[config.mk]
export PLATFORM = asap7
export DESIGN_NAME = spi_master_ctrl
export DESIGN_NICKNAME = d
export VERILOG_FILES = /design/src/rtl/spi_master_ctrl.sv
export SDC_FILE = /design/constraint.sdc
export NUM_CORES = 1
export LEC_CHECK = 0
export ABC_CLOCK_PERIOD_IN_PS = 340
export BUFFER_PORTS_ARGS = -buffer_cell BUFx2_ASAP7_75t_R
export CAP_MARGIN = 10
export CORE_MARGIN = 1
export CORE_UTILIZATION = 53
export CORNER = WC
export DETAILED_ROUTE_END_ITERATION = 8
export PLACE_DENSITY = 0.79
export SYNTH_ARGS = -nofsm -noshare
export SYNTH_HDL_FRONTEND = slang
export SYNTH_SLANG_ARGS = --single-unit
export TNS_END_PERCENT = 5
[constraint.sdc]
# times in ps, capacitances in fF
create_clock -name CLK -period 340 [get_ports CLK]
set_input_delay 34 -clock CLK [delete_from_list [all_inputs] [get_ports CLK]]
set_output_delay 34 -clock CLK [all_outputs]
set_load 5 [all_outputs]
[src/rtl/spi_master_ctrl.sv]
// spi_master_ctrl
// SPI mode-0 master for the SPI slave register-access frame. A frame has three
// WIDTH-bit words sent MSB first: command, address, data. One Start pulse makes
// one full SS/SCLK/MOSI frame. On a read frame, the last WIDTH bits captured
// from MISO are returned on Rd_Data.
//
// Optional feature (macro SPI_MASTER_BURST_EN): adds Burst_Next/Burst_Data.
// These extend a frame with more data words while SS stays low.
//
// Ports:
//   CLK        system clock, rising edge
//   RST        asynchronous active-low reset
//   Start      request pulse, accepted only while Busy=0
//   Op_Rd      1=read frame, 0=write frame (sampled with Start)
//   Address    register address (sampled with Start)
//   Wr_Data    write data (sampled with Start)
//   MISO       serial data from the slave
//   SCLK       serial clock, idle low
//   SS         slave select, active low
//   MOSI       serial data to the slave
//   Busy       frame in progress
//   Done       one-cycle pulse at the end of each data word
//   Rd_Data    last read data word
//   Burst_Next (burst build) continue with another data word
//   Burst_Data (burst build) next write data word
//
// state    | meaning
// ---------+------------------------------------------------------------
// IDLE     | SS high, waiting for Start
// SETUP    | SS low, SCLK low for CLK_DIV cycles before the first edge
// SHIFT_HI | SCLK high; MISO sampled on the first cycle
// SHIFT_LO | SCLK low; MOSI already advanced; end of frame decided here
module spi_master_ctrl #(
    parameter int WIDTH   = 8,
    parameter int CLK_DIV = 2,
    parameter int WR_CMD  = 1,
    parameter int RD_CMD  = 2
) (
    input  logic             CLK,
    input  logic             RST,
    input  logic             Start,
    input  logic             Op_Rd,
    input  logic [WIDTH-1:0] Address,
    input  logic [WIDTH-1:0] Wr_Data,
    input  logic             MISO,
`ifdef SPI_MASTER_BURST_EN
    input  logic             Burst_Next,
    input  logic [WIDTH-1:0] Burst_Data,
`endif
    output logic             SCLK,
    output logic             SS,
    output logic             MOSI,
    output logic             Busy,
    output logic             Done,
    output logic [WIDTH-1:0] Rd_Data
);

    localparam int FRAME = 3 * WIDTH;
    localparam int BCW   = $clog2(FRAME + 1);
    localparam int DW    = (CLK_DIV > 1) ? $clog2(CLK_DIV) : 1;

    localparam logic [DW-1:0]  DIV_LOAD   = DW'(CLK_DIV - 1);
    localparam logic [BCW-1:0] BIT_LAST   = BCW'(FRAME);
    localparam logic [BCW-1:0] BIT_BURST  = BCW'(2 * WIDTH);

    typedef enum logic [1:0] {
        IDLE     = 2'd0,
        SETUP    = 2'd1,
        SHIFT_HI = 2'd2,
        SHIFT_LO = 2'd3
    } state_t;

    state_t             state;
    logic [FRAME-1:0]   shift_reg;
    logic [WIDTH-1:0]   rx_reg;
    logic [DW-1:0]      div_cnt;
    logic [BCW-1:0]     bit_cnt;
    logic               op_rd;

    logic [WIDTH-1:0]   cmd_word;
    logic [WIDTH-1:0]   data_word;
    logic               burst_go;
    logic [WIDTH-1:0]   burst_word;

    assign cmd_word  = Op_Rd ? WIDTH'(RD_CMD) : WIDTH'(WR_CMD);
    assign data_word = Op_Rd ? '0 : Wr_Data;

`ifdef SPI_MASTER_BURST_EN
    assign burst_go   = Burst_Next;
    assign burst_word = op_rd ? '0 : Burst_Data;
`else
    assign burst_go   = 1'b0;
    assign burst_word = '0;
`endif

    always_ff @(posedge CLK or negedge RST) begin
        if (!RST) begin
            state     <= IDLE;
            shift_reg <= '0;
            rx_reg    <= '0;
            div_cnt   <= '0;
            bit_cnt   <= '0;
            op_rd     <= 1'b0;
            SCLK      <= 1'b0;
            SS        <= 1'b1;
            MOSI      <= 1'b0;
            Busy      <= 1'b0;
            Done      <= 1'b0;
            Rd_Data   <= '0;
        end else begin
            Done <= 1'b0;
            case (state)
                IDLE: begin
                    if (Start) begin
                        op_rd     <= Op_Rd;
                        shift_reg <= {cmd_word, Address, data_word};
                        MOSI      <= cmd_word[WIDTH-1];
                        SS        <= 1'b0;
                        Busy      <= 1'b1;
                        div_cnt   <= DIV_LOAD;
                        bit_cnt   <= '0;
                        state     <= SETUP;
                    end
                end

                SETUP: begin
                    if (div_cnt == '0) begin
                        SCLK    <= 1'b1;
                        div_cnt <= DIV_LOAD;
                        state   <= SHIFT_HI;
                    end else begin
                        div_cnt <= div_cnt - 1'b1;
                    end
                end

                SHIFT_HI: begin
                    // The first cycle of the high phase is the cycle after SCLK rose.
                    // A mode-0 slave has held MISO stable since the previous fall.
                    if (div_cnt == DIV_LOAD) begin
                        rx_reg  <= {rx_reg[WIDTH-2:0], MISO};
                        bit_cnt <= bit_cnt + 1'b1;
                    end
                    if (div_cnt == '0) begin
                        SCLK      <= 1'b0;
                        div_cnt   <= DIV_LOAD;
                        // Zeros shift in from the bottom, so MOSI drops to 0 after the last bit.
                        shift_reg <= shift_reg << 1;
                        MOSI      <= shift_reg[FRAME-2];
                        state     <= SHIFT_LO;
                    end else begin
                        div_cnt <= div_cnt - 1'b1;
                    end
                end

                SHIFT_LO: begin
                    if (div_cnt != '0) begin
                        div_cnt <= div_cnt - 1'b1;
                    end else if (bit_cnt == BIT_LAST) begin
                        Done <= 1'b1;
                        if (op_rd) begin
                            Rd_Data <= rx_reg;
                        end
                        if (burst_go) begin
                            // Rewind the bit count so that exactly one more data word follows.
                            shift_reg <= {burst_word, {(2 * WIDTH){1'b0}}};
                            MOSI      <= burst_word[WIDTH-1];
                            bit_cnt   <= BIT_BURST;
                            SCLK      <= 1'b1;
                            div_cnt   <= DIV_LOAD;
                            state     <= SHIFT_HI;
                        end else begin
                            SS    <= 1'b1;
                            Busy  <= 1'b0;
                            MOSI  <= 1'b0;
                            state <= IDLE;
                        end
                    end else begin
                        SCLK    <= 1'b1;
                        div_cnt <= DIV_LOAD;
                        state   <= SHIFT_HI;
                    end
                end

                default: state <= IDLE;
            endcase
        end
    end

endmodule

# --- Yosys cells after proc, flatten, opt, wreduce, memory -nomap -nowiden ---
# Index checks and enable logic that the tools add are counted.
word_totals:
  wordCells: 78
  regBits: 53
  inputBits: 21
op_classes:
  eq_ne: 11
  n_bitwise: 1
  muxes: 37
  n_addsub: 2
  reduce_logical: 15
op_table:
  columns: ["cell", "n"]
  rows:
  - ["$mux 23", 2]
  - ["$pmux 23 s2", 1]
  - ["$mux 1", 18]
  - ["$ne 2x2->1 const B", 7]
  - ["$mux 2", 6]
  - ["$reduce_and 4->1", 3]
  - ["$mux 5", 2]
  - ["$pmux 5 s2", 1]
  - ["$reduce_and 5->1", 2]
  - ["$pmux 1 s3", 3]
  - ["$mux 8", 1]
  - ["$pmux 2 s4", 1]
  - ["$reduce_and 3->1", 2]
  - ["$reduce_bool 3->1", 2]
  - ["$add 5x1->5 const B", 1]
  - ["$eq 5x5->1 const B", 1]
  - ["$eq 2x2->1 const B", 2]
  - ["$pmux 1 s2", 2]
  - ["$reduce_and 2->1", 2]
  - ["$reduce_bool 2->1", 2]
  - ["$eq 2x1->1 const B", 1]
  - ["$logic_not 2->1", 1]
  - ["$reduce_or 2->1", 1]
  - ["$not 1->1", 1]
  - ["$sub 1x1->1 const B", 1]

# --- Depth between registers and ports, before layout ---
# Gate-level depths: netlist of the first run.
depth:
  word_depth: 4
  ltp_mapped: 6
  mapped_depth_nobuf: 4

# --- Worst setup path before layout of the first run ---
# No wires, ideal clock.
synth_path:
  kind: "register -> register"
  startpoint: "reg state[1]"
  endpoint: "reg shift_reg[17]"
  stages_incl_launch_ff: 7
  path_buffers: 2
  path_slack_ps: -18.8
  period_less_slack_ps: 358.8
  t_arrival_ps: 321.4
  cell_sequence: "DFFASRHQNx1 > INVx1 > AO21x1 > BUFx3 > NAND2x2 > BUFx4f > AOI21x1"
synth_via:
  elab_chain_len: 3
  word_cells_on_any_way: 7
  classes_between: "3 x eq/ne; 1 x mux; 3 x reduce/logical"
synth_rtl:
  columns: ["item", "line", "rtl"]
  rows:
  - ["start, declared", "73", "state_t state;"]
  - ["start signal, assigned", "98", "state <= IDLE;"]
  - ["start signal, assigned", "122", "state <= SETUP;"]
  - ["start signal, assigned", "130", "state <= SHIFT_HI;"]
  - ["$eq 2x2->1 or $logic_not 2->1 (tied branches)", "112", "case (state)"]
  - ["$ne 2x2->1 (no source line) or $reduce_bool 2->1 (tied branches)", null, null]
  - ["$reduce_and 3->1 (no source line)", null, null]
  - ["end signal, assigned", "116", "shift_reg <= {cmd_word, Address, data_word};"]
  - ["end signal, assigned", "147", "shift_reg <= shift_reg << 1;"]
  - ["end signal, assigned", "165", "shift_reg <= {burst_word, {(2 * WIDTH){1'b0}}};"]
  - ["end, declared", "74", "logic [FRAME-1:0] shift_reg;"]
# Several ways; a longest one is shown, not always the timed one.
# A chain may end at the register's enable or synchronous reset.

# --- Final worst setup path of the first run ---
layout_path:
  startpoint: "reg state[0]"
  endpoint: "reg bit_cnt[3]"
layout_via:
  elab_chain_len: 3
  word_cells_on_any_way: 7
  classes_between: "3 x eq/ne; 1 x mux; 3 x reduce/logical"
layout_rtl:
  columns: ["item", "line", "rtl"]
  rows:
  - ["$eq 2x2->1 or $logic_not 2->1 (tied branches)", "112", null]
  - ["$ne 2x2->1 (no source line) or $reduce_bool 2->1 (tied branches)", null, null]
  - ["$reduce_and 3->1 (no source line)", null, null]
  - ["end signal, assigned", "141", "bit_cnt <= bit_cnt + 1'b1;"]
  - ["end, declared", "77", "logic [BCW-1:0] bit_cnt;"]
# Several ways; a longest one is shown, not always the timed one.

==> results of run 1 <==
## area by class of cell
class,count,share of cell area [%]
tie,53,4.53
inverter,30,2.65
sequential,53,39.3
tap,62,3.53
clock buffer,6,1.11
timing repair buffer,92,15.3
clock inverter,2,0.285
multi-input combinational,164,33.3
## cell usage in the layout, fill, tap and decap left out, types with 2 or more instances in the layout
master / Yosys / layout
BUFx2: 10 / 74
DFFASRHQNx1: 53 / 53
TIEHIx1: 1 / 53
AOI21x1: 32 / 32
INVx1: 29 / 28
AO21x1: 29 / 28
AND4x1: 17 / 17
NAND2x1: 14 / 12
OR3x1: 14 / 12
OA21x2: 12 / 12
BUFx3: 6 / 11
BUFx6f: 1 / 10
AND2x2: 11 / 9
OAI21x1: 6 / 6
OAI22x1: 5 / 5
NOR2x1: 4 / 4
OR5x1: 3 / 3
NAND2x2: 1 / 3
INVx3: 0 / 3
OR2x2: 4 / 3
AND3x1: 4 / 3
AOI22x1: 3 / 3
AND2x4: 0 / 2
OR3x2: 0 / 2
OR4x1: 2 / 2
## worst max-delay path by stage
| stage | to | slack (ps) |
|---|---|---|
| 2_1_floorplan | Rd_Data[0]$_DFFE_PN0P_ | -15 |
| 3_3_place_gp | MOSI$_DFFE_PN0P_ | -20 |
| 3_5_place_dp | shift_reg[18]$_DFFE_PN0P_ | -25 |
| 4_1_cts | bit_cnt[3]$_DFFE_PN0P_ | -19 |
| 5_1_grt | Rd_Data[7]$_DFFE_PN0P_ | -23 |
| 6_report | bit_cnt[3]$_DFFE_PN0P_ | -15 |
## through the flow
stage	std cells	utilization, %	power [mW]	cell area (sq um)
4_1_cts	458	70.3	0.748	50.5
2_1_floorplan	319	-	0.577	42.0
3_5_place_dp	435	67.0	0.661	48.1
5_1_grt	462	71.2	0.785	51.2
6_report	462	71.2	0.759	51.2
3_3_place_gp	435	67.0	0.652	48.1
## logic make-up (layout without fill, tap and decap cells)
kind of cell	Yosys count	in the layout	synth area share, %
buffers and inverters	49	130	7.44
DFF	53	53	50.5
AOI/OAI and AO/OA	89	89	24.2
other	1	53	0.110
and+or+nand+nor	75	75	17.7
## where the power goes
part,switching (mW),internal [mW]
sequential,0.0473,0.230
clock,0.0453,0.0239
combinational,0.215,0.197
total,0.308,0.451
## worst max-delay path: cells and delay by family, from the launching register on
kind                   cells  cell delay (ps)
AND/OR/NAND/NOR            2              148
flip-flops                 1              119
buffers and inverters      2               54
AO/OA/AOI/OAI              1               14
## what timing repair did
action | CTS | global route
hold endpoints to repair | 25 | 0
hold buffers | 10 | 0
setup buffers | 5 | 4
gates resized for setup | 19 | 8
setup endpoints to repair | 50 | 44
pin swaps | 16 | 14
## routing by layer
| layer | global-route usage (%) | wire, um | vias to the layer above |
|---|---|---|---|
| M7 | 0 | 0 | - |
| M6 | 0 | 0 | 0 |
| M5 | 1.80 | 22 | 0 |
| M4 | 2.42 | 84 | 21 |
| M3 | 16.9 | 384 | 164 |
| M2 | 19.4 | 268 | 1595 |
| M1 | - | - | 1127 |
==> results.ini, run 1 <==
[floorplan]
die_h_um=10.7
top_level_ports=34
die_x_um=10.7
dieArea_sq_um=114
core-area_sq_um=71.9
initial_core_util_pct=55.3
placementRows=31

[cts]
cts_buffers=5
root_buffer=BUFx2
cts_tree=done
cts_sinks=53
worstSkewPairLatency_ps=88
htreeDepth=2
clockBufferDepth=2
clk_pin_slew_ps=75

[pwr]
cellLeakagePower_nw=529
ir_drop_uv=4300
p_per_area_mw_per_mm2=14800

[timing]
fin_setup_tns_ps=-252
worst_slew_pin_slew_ps=139
holdWs_ps=8.68
fmax_mhz=2820
relSlewSlack_pct=56.5
fin_skew_ps=11.3
fin_crit_ps=355
layout_setup_ws_ps=-14.7
rsz0062_at_grt=yes
fin_crit_sh_pct=104
hold_viol=0
finalSetupViolations=30
finalMaxSlewViolations=0

[hold_path]
worstHoldEndpoint=shift_reg[13]$_DFFE_PN0P_
hp-start=Address[5]
hold_class=in -> reg
hold_depth=4

[global_routing]
grt_start_max_net_pins=23
grt_pass1_wl_mm=1.22
overflow=0
first_global_vias=2726
grt_use_total_pct=8.29

[critical_path]
worstPathRequired_ps=409
cp-end-kind=register
slowest_stage=DFFASRHQNx1
crit_type=reg -> reg
cpPeakStageDelay_ps=119
crit_fanout=4
worst_ep_arrival_time_ps=424
regToRegStartpoint=state[0]$_DFFE_PN0P_
reg2reg_to=bit_cnt[3]$_DFFE_PN0P_
path_cells=BUFx3 > INVx3 > OR5x1 > OR3x1 > OAI21x1
rr_worst_depth=5
crit_path_start_kind=register
cp-startpoint=state[0]$_DFFE_PN0P_
r2r_slack_ps=-15

[placed_design]
place_ws_ps=-24.9
portBuffers=33
gp_congestion=0.537
hpwl_um=554

[logic_synthesis]
yosys.area.top_type_share_pct=50.5
ys_seq_area_share_pct=50.5
synth-main-ff-cell=DFFASRHQNx1
synth_cells=267
ys_seq_elements=53
yosysMostFrequentCell=DFFASRHQNx1
netlist_area_sq_um=39.8
synth_common_cells=DFFASRHQNx1 (53), AOI21x1 (32), AO21x1 (29), INVx1 (29), AND4x1 (17)
synth-async-reset-ratio_pct=100
avgSynthCellArea_sq_um=0.149
netlist_top_cells_area=DFFASRHQNx1 (51%), AOI21x1 (9.4%), AO21x1 (6.4%), AND4x1 (4.4%), INVx1 (3.2%)
synth_area_leader_cell=DFFASRHQNx1
synth_cell_type_count=27
ys.warnings.count=1

[cells_and_area]
regArea_sq_um=20.1
layout-drive-gt1-share_pct=34.0
num_antenna_cells=0
nNetsFinal=420
fillers=408
multi_input_area_sq_um=17.0
largest_register_ffs=23
areaGrowthSynthToFinish_pct=28.7

[drt]
first_pass_iters=4
num_vias=2907
wire_per_inst_um=1.64
drt_iter0_markers=108
via_per_inst=6.29
route.detailed.drc=0
routed_wirelength_um=759
postRouteAntennaNets=0

[run_status]
violations=negative setup slack
status=complete, but fails checks

[flow_run]
cap_viol_max_count=0

(Power assumes the default switching activity.)
==> inputs of run 2 (changes only) <==
--- a/config.mk
+++ b/config.mk
@@ -9,10 +9,11 @@
 export BUFFER_PORTS_ARGS = -buffer_cell BUFx2_ASAP7_75t_R
 export CAP_MARGIN = 10
 export CORE_MARGIN = 1
-export CORE_UTILIZATION = 53
+export CORE_UTILIZATION = 55
 export CORNER = WC
+export CTS_BUF_LIST = BUFx2_ASAP7_75t_R BUFx4_ASAP7_75t_R BUFx8_ASAP7_75t_R
 export DETAILED_ROUTE_END_ITERATION = 8
-export PLACE_DENSITY = 0.79
+export PLACE_DENSITY = 0.81
 export SYNTH_ARGS = -nofsm -noshare
 export SYNTH_HDL_FRONTEND = slang
 export SYNTH_SLANG_ARGS = --single-unit
==> results.ini, run 2 (synthesis gave the netlist of run 1 again) <==
[critical_path]
crit_family=flip-flops
cp_num_buf_inv=2  ; unchanged
crit_fanout=8  ; +4
worstPathRequired_ps=396  ; -13 ps
crit_path_start_kind=register
cp-end-kind=register
cpPeakStageDelay_ps=126  ; +7 ps
path_cells=BUFx3 > BUFx6f > OR3x2 > OA21x2 > AOI21x1
cp.depth=5  ; unchanged
crit_type=reg -> reg
worst_ep_arrival_time_ps=414  ; -10 ps
rr_worst_depth=5  ; unchanged
slowest_stage=DFFASRHQNx1

[cells_and_area]
largest_register_ffs=23  ; unchanged
nNetsFinal=415  ; -1.2%
mostFrequentLayoutCell=BUFx2
fin_area_sq_um=50.7  ; -0.85%
mostFrequentLayoutCells=BUFx2 (69), DFFASRHQNx1 (53), TIEHIx1 (53)
areaGrowthSynthToFinish_pct=27.6
num_antenna_cells=0  ; unchanged
post-route-util_pct=71.9  ; +0.75 points
layout-drive-gt1-share_pct=32.7  ; -1.3 points

[cts]
clockBufferDepth=2  ; unchanged
htreeDepth=2  ; unchanged
worstSkewPairLatency_ps=85  ; -3 ps
cts_sinks=53  ; unchanged
cts_buffers=5  ; unchanged
root_buffer=BUFx2
clk_pin_slew_ps=70  ; -5 ps
cts_tree=done

[placed_design]
gp_congestion=0.543  ; +1.2%
portBuffers=33  ; unchanged
hpwl_um=530  ; -4.2%
place_area_sq_um=48.1  ; about the same

[hold_path]
hold_class=in -> reg
hold_depth=4  ; unchanged

[drt]
postRouteAntennaNets=0  ; unchanged
route.detailed.drc=0  ; unchanged
via_per_inst=6.39  ; +1.5%
drt_iter0_markers=84  ; -22%
wire_per_inst_um=1.61  ; -1.7%
num_vias=2918  ; +0.38%
first_pass_iters=2  ; -2
routed_wirelength_um=738  ; -2.8%

[flow_run]
cap_viol_max_count=0  ; unchanged

[floorplan]
dieArea_sq_um=110  ; -3.0%
die_h_um=10.5  ; -1.5%
top_level_ports=34  ; unchanged
initial_core_util_pct=56.4  ; +1.1 points
placementRows=31  ; unchanged
core-area_sq_um=70.5  ; -1.9%
die_x_um=10.5  ; -1.5%

[global_routing]
grt_use_total_pct=8.50  ; +0.21 points
overflow=0  ; unchanged
grt_pass1_wl_mm=1.23  ; +1.3%
first_global_vias=2735  ; +0.33%
grt_start_max_net_pins=35  ; +52%

[run_status]
status=complete, but fails checks
violations=negative setup slack

[pwr]
ir_drop_uv=4450  ; +3.5%
cellLeakagePower_nw=523  ; -1.1%
p_per_area_mw_per_mm2=14800  ; -0.58%

[timing]
fin_crit_sh_pct=105  ; +0.80 points
finalSetupViolations=38  ; +27%
rsz0062_at_grt=yes
finalMaxSlewViolations=0  ; unchanged
relSlewSlack_pct=59.5  ; +3.0 points
fmax_mhz=2800  ; -0.76%
hold_viol=0  ; unchanged
fin_skew_ps=10.0  ; -1.28 ps
layout_setup_ws_ps=-17.4  ; -2.71 ps
worst_slew_pin_slew_ps=130  ; -9.63 ps
fin_crit_ps=357  ; +2.71 ps

==> run 2: worst reg2reg max path, stage by stage (launching register included) <==
cell and delay (ps):
DFFASRHQNx1 126, BUFx3 46, BUFx6f 26, OR3x2 68
OA21x2 46, AOI21x1 18
==> run 2: worst paths after layout <==
path | start | slack [ps] | to
setup / recovery | state[1]$_DFFE_PN0P_ | -17 | Rd_Data[6]$_DFFE_PN0P_
hold / removal | Address[6] | 10 | shift_reg[14]$_DFFE_PN0P_
setup reg to reg | state[1]$_DFFE_PN0P_ | -17 | Rd_Data[6]$_DFFE_PN0P_
hold reg to reg | shift_reg[0]$_DFFE_PN0P_ | 80 | shift_reg[0]$_DFFE_PN0P_
max in group asynchronous | RST | 229 | bit_cnt[0]$_DFFE_PN0P_
min in group asynchronous | RST | 23 | SS$_DFFE_PN1P_
==> run 2: area by class of cell <==
class	count	area, sq um
sequential	53	20.1
fill	363	19.8
multi-input combinational	164	16.9
timing repair buffer	87	7.52
tie	53	2.32
tap	62	1.81
inverter	30	1.34
clock buffer	7	0.714
clock inverter	1	0.0583
==> run 2: metal layers <==
metal	vias up	wire length (um)	share of wire, %	track usage, %
M6	0	0	0	0
M2	1593	250	34	18.8
M1	1117	-	-	-
M5	0	23	3.1	2.22
M7	-	0	0	0
M3	181	379	51	17.9
M4	27	85	12	2.46
==> run 2: through the flow <==
step	hold WS, ps	total power, mW	setup TNS (ps)	worst slack, ps	instances
floorplan	-8.84	0.577	-221	-14.7	319
global placement	69.1	0.653	-485	-22.3	433
detailed placement	70.7	0.660	-671	-31.2	433
CTS	6.49	0.744	-208	-14.0	457
global route	8.14	0.775	-651	-24.2	457
finish	10.4	0.748	-341	-17.4	457
==> run 2: power by group <==
part	total [mW]	switching (mW)	internal, mW	leakage (nW)
clock	0.0702	0.0422	0.0280	12.0
sequential	0.278	0.0473	0.230	128
combinational	0.400	0.211	0.189	383
total	0.748	0.301	0.447	523
==> run 2: what timing repair did <==
action	in CTS	in global routing
gates cloned	0	0
pin swaps	16	5
hold endpoints to repair	24	0
hold buffers	10	0
endpoints found under the setup margin	49	49
gates resized for setup	16	5
setup buffers	6	0
==> inputs of run 3 (changes only) <==
--- a/config.mk
+++ b/config.mk
@@ -5,15 +5,15 @@
 export SDC_FILE = /design/constraint.sdc
 export NUM_CORES = 1
 export LEC_CHECK = 0
-export ABC_CLOCK_PERIOD_IN_PS = 340
+export ABC_CLOCK_PERIOD_IN_PS = 350
 export BUFFER_PORTS_ARGS = -buffer_cell BUFx2_ASAP7_75t_R
 export CAP_MARGIN = 10
 export CORE_MARGIN = 1
-export CORE_UTILIZATION = 55
+export CORE_UTILIZATION = 60
 export CORNER = WC
 export CTS_BUF_LIST = BUFx2_ASAP7_75t_R BUFx4_ASAP7_75t_R BUFx8_ASAP7_75t_R
 export DETAILED_ROUTE_END_ITERATION = 8
-export PLACE_DENSITY = 0.81
+export PLACE_DENSITY = 0.84
 export SYNTH_ARGS = -nofsm -noshare
 export SYNTH_HDL_FRONTEND = slang
 export SYNTH_SLANG_ARGS = --single-unit
==> constraint.sdc (replaced) <==
# times in ps, capacitances in fF
create_clock -name CLK -period 350 [get_ports CLK]
set_input_delay 35 -clock CLK [delete_from_list [all_inputs] [get_ports CLK]]
set_output_delay 35 -clock CLK [all_outputs]
set_load 5 [all_outputs]
==> results.ini, run 3 (synthesis gave the netlist of run 1 again) <==
[run_status]
status=complete, but fails checks
violations=negative setup slack

[critical_path]
reg2reg_to=Rd_Data[5]$_DFFE_PN0P_
path_cells=INVx1 > OR5x1 > BUFx6f > OA21x2 > AOI21x1
cp_num_buf_inv=2  ; unchanged
cp.depth=5  ; unchanged
rr_worst_depth=5  ; unchanged
worst_ep_arrival_time_ps=414  ; about the same
r2r_slack_ps=-7  ; +10 ps
crit_type=reg -> reg
slowest_stage=DFFASRHQNx1
regToRegStartpoint=bit_cnt[1]$_DFFE_PN0P_
crit_family=flip-flops
crit_fanout=9  ; +1
worstPathRequired_ps=407  ; +11 ps
cp-startpoint=bit_cnt[1]$_DFFE_PN0P_
cp-end-kind=register
crit_path_start_kind=register
cpPeakStageDelay_ps=107  ; -19 ps
crit_path_end=Rd_Data[5]$_DFFE_PN0P_

[floorplan]
core-area_sq_um=63.4  ; -10%
die_h_um=10.1  ; -3.4%
placementRows=29  ; -6.5%
top_level_ports=34  ; unchanged
die_x_um=10.1  ; -3.4%
dieArea_sq_um=103  ; -6.8%
initial_core_util_pct=62.7  ; +6.3 points

[cells_and_area]
nNetsFinal=409  ; -1.4%
areaGrowthSynthToFinish_pct=24.4
final_cells=447  ; -2.2%
mostFrequentLayoutCells=BUFx2 (69), DFFASRHQNx1 (53), TIEHIx1 (53)
layout-drive-gt1-share_pct=31.4  ; -1.3 points
largest_register_ffs=23  ; unchanged
mostFrequentLayoutCell=BUFx2
num_antenna_cells=0  ; unchanged

[cts]
htreeDepth=2  ; unchanged
cts_tree=done
cts_sinks=53  ; unchanged
worstSkewPairLatency_ps=87  ; +2 ps
clk_pin_slew_ps=76  ; +6 ps
clockBufferDepth=2  ; unchanged
cts_buffers=5  ; unchanged
root_buffer=BUFx2

[timing]
fmax_mhz=2800  ; about the same
rsz0062_at_grt=yes
holdWs_ps=6.94  ; -3.49 ps
layout_setup_ws_ps=-7.15  ; +10.2 ps
finalMaxSlewViolations=0  ; unchanged
relSlewSlack_pct=54.9  ; -4.6 points
fin_crit_ps=357  ; -0.225 ps
finalSetupViolations=16  ; -58%
hold_viol=0  ; unchanged
worst_slew_pin_slew_ps=144  ; +14.7 ps
fin_crit_sh_pct=102  ; -3.1 points
fin_skew_ps=11.1  ; +1.10 ps

[pwr]
p_sw_mw=0.291  ; -3.1%
swShare_pct=41.0  ; +0.80 points
power_mw=0.711  ; -5.0%
combPwrFrac_pct=52.7  ; -0.8 points
pwr-share-clk_pct=9.2  ; -0.2 points
intPower_mw=0.419  ; -6.2%
ir_drop_uv=5100  ; +15%
cellLeakagePower_nw=489  ; -6.5%
p_per_area_mw_per_mm2=14400  ; -2.6%
p_seq_share_pct=38.2  ; +1.1 points

[global_routing]
grt_use_total_pct=9.30  ; +0.80 points
overflow=0  ; unchanged
grt_pass1_wl_mm=1.24  ; +0.32%
grt_start_max_net_pins=34  ; -2.9%
first_global_vias=2774  ; +1.4%

[drt]
drt_iter0_markers=108  ; +29%
postRouteAntennaNets=0  ; unchanged
first_pass_iters=3  ; +1
num_vias=2943  ; +0.86%
wire_per_inst_um=1.60  ; -0.95%
routed_wirelength_um=715  ; -3.1%
via_per_inst=6.58  ; +3.1%
route.detailed.drc=0  ; unchanged

[placed_design]
dp_cells=425  ; -1.8%
place_ws_ps=-8.61  ; +22.6 ps
gp_congestion=0.546  ; +0.52%
portBuffers=33  ; unchanged
hpwl_um=536  ; +1.2%

[hold_path]
hold_class=in -> reg
hp-start=Address[4]
hold_depth=4  ; unchanged

[flow_run]
cap_viol_max_count=0  ; unchanged

## run 3: cell type report
cell class	instances	area, sq um
clock buffer	6	0.539
clock inverter	2	0.160
fill	325	14.0
inverter	30	1.34
multi-input combinational	164	16.7
sequential	53	20.1
tap	58	1.69
tie	53	2.32
timing repair buffer	81	6.62
## run 3: worst reg2reg max path: stages, from the launching register on
cell and delay, ps:
DFFASRHQNx1 107, INVx1 23, OR5x1 95, BUFx6f 43
OA21x2 42, AOI21x1 18
## run 3: worst min-delay path by stage
stage	endpoint	slack (ps)
after detailed placement	rx_reg[0]$_DFFE_PN0P_	63
after global placement	rx_reg[0]$_DFFE_PN0P_	62
after floorplan	SS$_DFFE_PN1P_	-8
after global routing	shift_reg[12]$_DFFE_PN0P_	3
after CTS	bit_cnt[3]$_DFFE_PN0P_	6
final	shift_reg[12]$_DFFE_PN0P_	7
## run 3: through the flow
stage	util (%)	setup TNS [ps]	cell area [sq um]
3_3_place_gp	74.9	-38.7	47.5
5_1_grt	78.0	-319	49.5
2_1_floorplan	-	-61.6	42.0
3_5_place_dp	74.9	-83.7	47.5
4_1_cts	77.9	-47.9	49.4
6_report	78.0	-60.1	49.5
## run 3: metal layers
metal | routed length [um] | share of wire [%] | global-route usage (%) | up-vias
M6 | 0 | 0 | 0 | 0
M7 | 0 | 0 | 0 | -
M3 | 371 | 52 | 19.4 | 173
M4 | 73 | 10 | 2.31 | 26
M1 | - | - | - | 1105
M2 | 247 | 35 | 20.9 | 1639
M5 | 24 | 3.4 | 2.75 | 0
## run 3: repair_timing
action                     4_1_cts  5_1_grt
hold endpoints to repair        22        0
setup endpoints to repair       37       39
pin swaps                        2        1
setup buffers                    6        0
hold buffers                     8        0
resized for setup                8        4
## run 3: power groups by stage
stage | clock network [mW] | logic, mW | registers (mW)
6_report | 0.0651 | 0.375 | 0.271
5_1_grt | 0.0702 | 0.391 | 0.275
4_1_cts | 0.0657 | 0.371 | 0.271
3_5_place_dp | 0 | 0.357 | 0.276
3_3_place_gp | 0 | 0.352 | 0.275
2_1_floorplan | 0 | 0.288 | 0.272
